[src/rtl/psk_modulator.sv]
// Phase-shift keyed carrier generator: BPSK or Gray-coded QPSK selected per symbol, valid/ready
// symbol input, registered DAC sample output held at midscale between bursts.
module psk_modulator #(
  parameter int unsigned DATA_WIDTH        = 8,
  parameter int unsigned WAVELENGTH        = 32,
  parameter int unsigned CYCLES_PER_SYMBOL = 1
) (
  input  logic                  clk,
  input  logic                  rst,
  input  logic                  enable,
  input  logic                  mode,
  input  logic [1:0]            sym_data,
  input  logic                  sym_valid,
  output logic                  sym_ready,
  output logic [DATA_WIDTH-1:0] signal,
  output logic                  sample_valid,
  output logic                  symbol_done,
  output logic                  burst_end
);

  localparam int unsigned N       = WAVELENGTH * CYCLES_PER_SYMBOL;
  localparam int unsigned CntW    = $clog2(N);
  localparam int unsigned SumW    = DATA_WIDTH + 1;
  localparam int unsigned TabSize = 2 ** DATA_WIDTH;

  localparam logic [CntW-1:0]       CntLast = CntW'(N - 1);
  localparam logic [DATA_WIDTH-1:0] Mid     = {1'b1, {(DATA_WIDTH - 1){1'b0}}};
  localparam logic [DATA_WIDTH-1:0] LastPh  = DATA_WIDTH'(WAVELENGTH - 1);
  localparam logic [DATA_WIDTH-1:0] OffQ    = DATA_WIDTH'(WAVELENGTH / 4);
  localparam logic [DATA_WIDTH-1:0] Off2Q   = DATA_WIDTH'(WAVELENGTH / 2);
  localparam logic [DATA_WIDTH-1:0] Off3Q   = DATA_WIDTH'(3 * (WAVELENGTH / 4));
  localparam logic [SumW-1:0]       WaveLen = SumW'(WAVELENGTH);

  // Sine table entry: half-wave rational approximation, amplitude Mid-1, centred on Mid.
  function automatic logic [DATA_WIDTH-1:0] sine_sample(input int k);
    longint h, p, a, num, den, v;
    h   = longint'(WAVELENGTH / 2);
    a   = (longint'(1) << (DATA_WIDTH - 1)) - 1;
    p   = (longint'(k) < h) ? longint'(k) : longint'(k) - h;
    num = 16 * p * (h - p) * a;
    den = 5 * h * h - 4 * p * (h - p);
    v   = (num + den / 2) / den;
    return (longint'(k) < h) ? DATA_WIDTH'(a + 1 + v) : DATA_WIDTH'(a + 1 - v);
  endfunction

  logic [DATA_WIDTH-1:0] w_table [TabSize];

  for (genvar k = 0; k < TabSize; k++) begin : g_table
    if (k < WAVELENGTH) begin : g_wave
      assign w_table[k] = sine_sample(k);
    end else begin : g_pad
      assign w_table[k] = Mid;
    end
  end

  typedef enum logic {StIdle, StRun} state_e;

  state_e                r_state;
  logic [CntW-1:0]       r_cnt;
  logic [DATA_WIDTH-1:0] r_ph;
  logic [DATA_WIDTH-1:0] r_off;
  logic [DATA_WIDTH-1:0] w_new_off;
  logic [DATA_WIDTH-1:0] w_idx;
  logic [SumW-1:0]       w_sum;
  logic                  w_last;
  logic                  w_hs;

  assign w_last    = (r_cnt == CntLast);
  assign sym_ready = enable & ((r_state == StIdle) | w_last);
  assign w_hs      = sym_valid & sym_ready;

  // r_ph tracks cnt mod WAVELENGTH, so the wrap needs only one compare-and-subtract.
  assign w_sum = {1'b0, r_ph} + {1'b0, r_off};
  assign w_idx = (w_sum >= WaveLen) ? DATA_WIDTH'(w_sum - WaveLen) : w_sum[DATA_WIDTH-1:0];

  always_comb begin
    w_new_off = '0;
    if (!mode) begin
      w_new_off = sym_data[0] ? Off2Q : '0;
    end else begin
      case (sym_data)
        2'b01:   w_new_off = OffQ;
        2'b11:   w_new_off = Off2Q;
        2'b10:   w_new_off = Off3Q;
        default: w_new_off = '0;
      endcase
    end
  end

  always_ff @(posedge clk or posedge rst) begin
    if (rst) begin
      r_state      <= StIdle;
      r_cnt        <= '0;
      r_ph         <= '0;
      r_off        <= '0;
      signal       <= Mid;
      sample_valid <= 1'b0;
      symbol_done  <= 1'b0;
      burst_end    <= 1'b0;
    end else begin
      case (r_state)
        StIdle: begin
          signal       <= Mid;
          sample_valid <= 1'b0;
          symbol_done  <= 1'b0;
          burst_end    <= 1'b0;
          if (w_hs) begin
            r_off   <= w_new_off;
            r_cnt   <= '0;
            r_ph    <= '0;
            r_state <= StRun;
          end
        end
        StRun: begin
          signal       <= w_table[w_idx];
          sample_valid <= 1'b1;
          if (!w_last) begin
            r_cnt       <= r_cnt + 1'b1;
            r_ph        <= (r_ph == LastPh) ? '0 : r_ph + 1'b1;
            symbol_done <= 1'b0;
            burst_end   <= 1'b0;
          end else begin
            symbol_done <= 1'b1;
            if (w_hs) begin
              r_off     <= w_new_off;
              r_cnt     <= '0;
              r_ph      <= '0;
              burst_end <= 1'b0;
            end else begin
              r_state   <= StIdle;
              burst_end <= 1'b1;
            end
          end
        end
        default: r_state <= StIdle;
      endcase
    end
  end

endmodule

[config.mk]
export PLATFORM = asap7
export DESIGN_NAME = psk_modulator
export DESIGN_NICKNAME = d
export VERILOG_FILES = /design/src/rtl/psk_modulator.sv
export SDC_FILE = /design/constraint.sdc
export NUM_CORES = 1
export LEC_CHECK = 0
export ABC_AREA = 1
export BUFFER_PORTS_ARGS = -buffer_cell BUFx2_ASAP7_75t_R
export CORE_UTILIZATION = 25
export CORNER = WC
export CTS_BUF_LIST = BUFx4_ASAP7_75t_R BUFx8_ASAP7_75t_R
export CTS_CLUSTER_DIAMETER = 10
export CTS_CLUSTER_SIZE = 10
export DETAILED_ROUTE_END_ITERATION = 10
export GPL_ROUTABILITY_DRIVEN = 0
export HOLD_SLACK_MARGIN = 8.0
export SLEW_MARGIN = 10
export SYNTH_ARGS = -nofsm -noshare
export SYNTH_HDL_FRONTEND = slang
export SYNTH_SLANG_ARGS = --single-unit
export TNS_END_PERCENT = 100
[constraint.sdc]
# times in ps, capacitances in fF
create_clock -name clk -period 530 [get_ports clk]
set_clock_uncertainty 15 [all_clocks]
set_input_delay 26.5 -clock clk [delete_from_list [all_inputs] [get_ports clk]]
set_output_delay 26.5 -clock clk [all_outputs]
set_load 5 [all_outputs]
==> impl_results.md, run 1 <==
- Synth Area per Inst: 0.132 um^2
- Critical Path Sink Type: output port
- Main synth FF type: DFFASRHQNx1
- CP max-delay cell: DFFASRHQNx1
- Max Fanout on Critical Path: 5
- Worst VDD drop: 3.70 mV
- Critical Path, Cell by Cell: NOR2x2, INVx1, OAI21x1, NAND2x1, INVx2, BUFx2
- Fmax: 2090 MHz
- Synthesized cell area: 26.6 um^2
- Arr. time, crit path: 438 ps
- Residual DRC: 0
- Total gr overflow: 0
- Max-cap violation count: 0
- Ant. Diodes: 0
- Syn Inst Count: 201
- Largest net degree at the start of global routing: 20
- GR Util All Layers: 3.87%
- Critical path class: flop to output port
- Vias per cell: 5.26
- Max_slew headroom: 52.1%
- Fin. max-slew vios: 0
- Post-synth ARST share: 100%
- Hold Path Stages: 5
- Kind of start point of the critical path: flop
- CTS Buf Count: 3
- Seq. cell area: 10.2 um^2
- Leakage power: 285 nW
- Die ar.: 151 um^2
- Synthesis Warnings: 1
- DRT Wirelength: 432 um
- Clock Sinks: 27
- Final ANT Viol Nets: 0
- Postcts setup bufs: 0
- Outcome: complete, no violations
- R2r setup slk: 68 ps
- DIE WIDTH: 12.3 um
- Final setup fails: 0
- Clk Tree Root Cell: BUFx4
- Hold slack: 9.92 ps
- 1st-pass router iterations: 2
- Largest stage delay, worst path: 132 ps
- Drt wl/cell: 1.27 um
- R2r worst-path depth: 7
- Core footprint: 102 um^2
- Vias: 1782
- Fillers: 481
- Seq/Total Area, Yosys: 38.5%
- Register clock-pin slew on the reported worst setup and hold paths: 46 ps
- I/O pin cnt: 19
- Clock H-tree levels: 1
- Hold Crit Class: primary input to flop
- Measured slew at the worst slew-check pin: 153 ps
- Hold path endpoint: r_ph[6]$_DFF_PP0_
- Final Hold Fails: 0
- Power Total: 0.392 mW
- I/O Buffers: 18
- P&R area growth vs syn: 22.9%
- HP Start: sym_valid
- CTS Buffer Depth: 2
- Number of library cell types mapped by synthesis: 28
- Clock Latency Late Sink: 80 ps
- Crit path required time: 489 ps
- Share of cells above drive strength 1: 26.8%
- Vias in the first global route: 1745
- Final #Nets: 274
- Die extent in y: 12.3 um
- PD cells: 12000 mW/mm^2
- Num rows: 37
- Multi-input logic area: 13.9 um^2
- RSZ-0062 raised after global routing: no
- Worst r2r src: r_off[3]$_DFFE_PP0P_
- Tmin final: 479 ps
- Initial DRC Count: 64
- Wire length of the first global-routing pass: 778 um
- FF-to-FF End: signal[1]$_DFF_PP0_
- Final core occ: 31.9%
- CTS tree: built
- Yosys reg bits: 27
- Tcrit/Tclk final: 90.4%
- HPWL Detailed: 348 um
- Starting Density: 25.9%
cells in the mapped netlist (all sizes together) (3+ instances only):
| library cell | count | area (um^2) |
|---|---|---|
| INV | 40 | 1.88 |
| DFFASRHQN | 27 | 10.2 |
| NOR2 | 23 | 2.07 |
| NAND2 | 21 | 1.90 |
| OAI21 | 20 | 2.33 |
| AOI21 | 15 | 1.75 |
| AO21 | 11 | 0.962 |
| XOR2 | 7 | 1.12 |
| BUF | 6 | 0.583 |
| OA21 | 5 | 0.510 |
| OAI22 | 5 | 0.729 |
| OR3 | 5 | 0.437 |
| NAND3 | 4 | 0.642 |
| AND2 | 3 | 0.262 |
| AND3 | 3 | 0.262 |
per-stage QoR:
step	setup TNS, ps	setup WS, ps	instance area [um^2]	std cells
floorplan	-3.01	-3.01	27.8	227
global placement	0	85.7	31.0	317
detailed placement	0	78.6	31.0	317
CTS	0	45.7	32.7	339
global route	0	28.8	32.7	339
finish	0	50.8	32.7	339
cells in the final DEF (no fill, tap or decap):
cell          n
NAND2x2       1
TIEHIx1      27
BUFx4         3
OA21x2        5
AO21x1       11
NAND2x1      20
AOI21x1      15
INVx1        32
INVx4         2
AOI22x1       1
XNOR2x2       1
INVx2         7
NOR2x2        2
BUFx2        40
AND2x2        3
OAI21x1      20
XOR2x2        7
AND3x1        3
DFFASRHQNx1  27
AOI211x1      1
OR3x1         5
FAx1          1
NAND3x1       4
OAI22x1       5
NOR2x1       21
NOR3x1        1
kinds of logic after synthesis:
| kind of cell | Yosys count | share of synthesized area (%) |
|---|---|---|
| compound gates | 58 | 24.9 |
| xor+xnor | 8 | 4.83 |
| fa+ha+maj | 1 | 0.768 |
| buf+inv | 46 | 9.28 |
| flops | 27 | 38.5 |
| other cells | 1 | 0.165 |
| simple gates | 60 | 21.6 |
sequential cells by signal (all words and copies together) (netlist names):
| register | cells |
|---|---|
| r_cnt | 5 |
| sample_valid | 1 |
| burst_end | 1 |
| symbol_done | 1 |
| r_off | 2 |
| r_state | 1 |
| signal | 8 |
| r_ph | 8 |
critical path: cells and delay by family (launching register included):
family                 cells  cell delay, ps
DFF                        1             132
buffers and inverters      3              95
and+or+nand+nor            2              77
AOI/OAI and AO/OA          1              50
routing by layer:
layer,track usage (%),wire length [um],vias up
M1,-,-,733
M2,8.66,172,967
M3,7.91,218,77
M4,1.44,35,5
M5,0.825,6,0
M6,0,0,0
M7,0,0,-
where the power goes:
group	switching, mW	internal [mW]
combinational	0.152	0.108
clock	0.0145	0.00883
sequential	0.0258	0.0820
how the worst max path moves through the flow:
stage	startpoint	endpoint	slack, ps	cells past startpoint
final	r_cnt[0]$_DFF_PP0_	sym_ready	51	6
after global routing	r_cnt[0]$_DFF_PP0_	sym_ready	29	6
after CTS	r_cnt[0]$_DFF_PP0_	sym_ready	46	6
after detailed placement	r_off[3]$_DFFE_PP0P_	signal[1]$_DFF_PP0_	79	7
after global placement	r_off[3]$_DFFE_PP0P_	signal[1]$_DFF_PP0_	86	7
after floorplan	r_ph[3]$_DFF_PP0_	signal[1]$_DFF_PP0_	-3	8
what timing repair did:
action | 4_1_cts | 5_1_grt
hold buffers | 18 | 0
gates resized for setup | 0 | 0
hold endpoints to repair | 20 | 0
cell type report:
class | instances | area share [%]
Multi-Input combinational cell | 127 | 42.5
Tap cell | 74 | 6.61
Tie cell | 27 | 3.62
Clock buffer | 3 | 0.938
Inverter | 40 | 5.80
Timing Repair Buffer | 40 | 8.93
Clock inverter | 1 | 0.268
Sequential cell | 27 | 31.3
Note: power is estimated with default switching activity, not from simulation.
==> run 2: changes to the inputs <==
- CORE_UTILIZATION: 25 -> 40
- REMOVE_ABC_BUFFERS: default -> 1
==> impl_results.md, run 2 (synthesis results as in run 1) <==
- Reported net switching power: 0.193 mW
- Share of cells above drive strength 1: 25.2%
- Placement Cell Area: 30.4 um^2
- I/O pin cnt: 19
- P&R area growth vs syn: 20.2%
- Critical Path Sink Type: output port
- Leakage power: 281 nW
- Clock share of power: 6.4%
- Fmax: 2050 MHz
- DRT Wirelength: 419 um
- Critical Path, Cell by Cell: NOR2x2, INVx1, OAI21x1, NAND2x1, INVx2, BUFx2
- Fin. max-slew vios: 0
- Max Fanout on Critical Path: 5
- Kind of start point of the critical path: flop
- Multi-input logic area: 13.8 um^2
- CP bufs+invs: 3
- Register clock-pin slew on the reported worst setup and hold paths: 48 ps
- Tcrit/Tclk final: 92.1%
- Critical path class: flop to output port
- Sw Share: 49.1%
- Die ar.: 103 um^2
- I/O Buffers: 18
- Design area: 31.9 um^2
- Max-cap violation count: 0
- Final core occ: 50.3%
- Die extent in y: 10.1 um
- Vias per cell: 5.42
- Final #Nets: 271
- HPWL Detailed: 351 um
- Setup TNS: 0 ps
- Starting Density: 41.9%
- Pint: 0.199 mW
- Total gr overflow: 0
- PD cells: 12300 mW/mm^2
- Ant. Diodes: 0
- Clock Latency Late Sink: 81 ps
- Most common cell after layout, fill and taps aside: BUFx2
- Outcome: complete, no violations
- Hold Crit Class: primary input to flop
- Power Total: 0.392 mW
- DIE WIDTH: 10.1 um
- Tmin final: 488 ps
- GR Util All Layers: 5.53%
- Largest regs: r_ph (8), signal (8), r_cnt (5)
- CTS Buffer Depth: 2
- Vias in the first global route: 1681
- Delay-heaviest family, CP: flip-flops
- Final Hold Fails: 0
- Fillers: 354
- Largest stage delay, worst path: 134 ps
- Post-Layout Cell Count: 320
- Clock H-tree levels: 1
- Initial DRC Count: 13
- Num rows: 29
- Logic pwr share: 66.0%
- Measured slew at the worst slew-check pin: 223 ps
- Residual DRC: 0
- Clk Tree Root Cell: BUFx4
- Core footprint: 63.4 um^2
- Vias: 1734
- Largest net degree at the start of global routing: 18
- Wire length of the first global-routing pass: 731 um
- Sequential share of power: 27.6%
- Arr. time, crit path: 447 ps
- Crit path required time: 489 ps
- CTS tree: built
- Final ANT Viol Nets: 0
- Worst VDD drop: 2.73 mV
- Drt wl/cell: 1.31 um
- Postcts setup bufs: 0
- RSZ-0062 raised after global routing: no
- CTS Buf Count: 3
- Final setup fails: 0
- Most frequent cells in the layout: BUFx2, INVx1, DFFASRHQNx1, TIEHIx1, NOR2x1
- 1st-pass router iterations: 2
- Max_slew headroom: 30.4%
- CP max-delay cell: DFFASRHQNx1
- Placed cell count: 301
- Clock Sinks: 27
- Seq. cell area: 10.2 um^2
## run 2: power groups by stage
stage          Clock (mW)  Sequential (mW)  Combinational (mW)
2_1_floorplan           0            0.109               0.222
3_5_place_dp            0            0.110               0.256
6_report           0.0250            0.108               0.259
4_1_cts            0.0260            0.108               0.261
3_3_place_gp            0            0.110               0.255
5_1_grt            0.0273            0.110               0.273
## run 2: layer usage
metal / track usage (%) / routed length, um
M6: 0 / 0
M3: 11.4 / 209
M2: 12.4 / 169
M4: 1.54 / 31
M5: 1.52 / 9
M7: 0 / 0
## run 2: cell type report
cell class,count,area share [%]
clock buffer,3,0.959
clock inverter,1,0.365
inverter,40,5.89
multi-input combinational,127,43.3
sequential,27,32.1
tap,58,5.30
tie,27,3.70
timing repair buffer,37,8.45
## run 2: final timing paths
check / from / endpoint / slack [ps] / cells past startpoint
min reg2reg: r_ph[5]$_DFF_PP0_ / r_ph[5]$_DFF_PP0_ / 88 / 1
max reg2reg: r_off[3]$_DFFE_PP0P_ / signal[1]$_DFF_PP0_ / 68 / 7
min in group asynchronous: rst / r_cnt[3]$_DFF_PP0_ / 28 / 4
min: sym_valid / r_ph[6]$_DFF_PP0_ / 10 / 5
max in group asynchronous: rst / r_ph[2]$_DFF_PP0_ / 321 / 5
max: r_cnt[0]$_DFF_PP0_ / sym_ready / 42 / 6
## run 2: timing repair
action,4_1_cts,5_1_grt
hold endpoints to repair,27,0
hold buffers,15,0
gates resized for setup,0,0
## run 2: through the flow
| stage | setup WS, ps | hold WS (ps) |
|---|---|---|
| after global routing | 18.0 | 14.4 |
| after global placement | 77.7 | 52.2 |
| after detailed placement | 71.3 | 52.1 |
| after CTS | 36.6 | 9.35 |
| final | 42.0 | 9.66 |
| after floorplan | -23.6 | 5.37 |
## run 2: worst register-to-register path: stages (launching register included)
cell and delay (ps):
DFFASRHQNx1 115, NOR2x1 38, INVx1 26, FAx1 102, INVx2 57, OAI21x1 28, AO21x1 38, AOI21x1 18
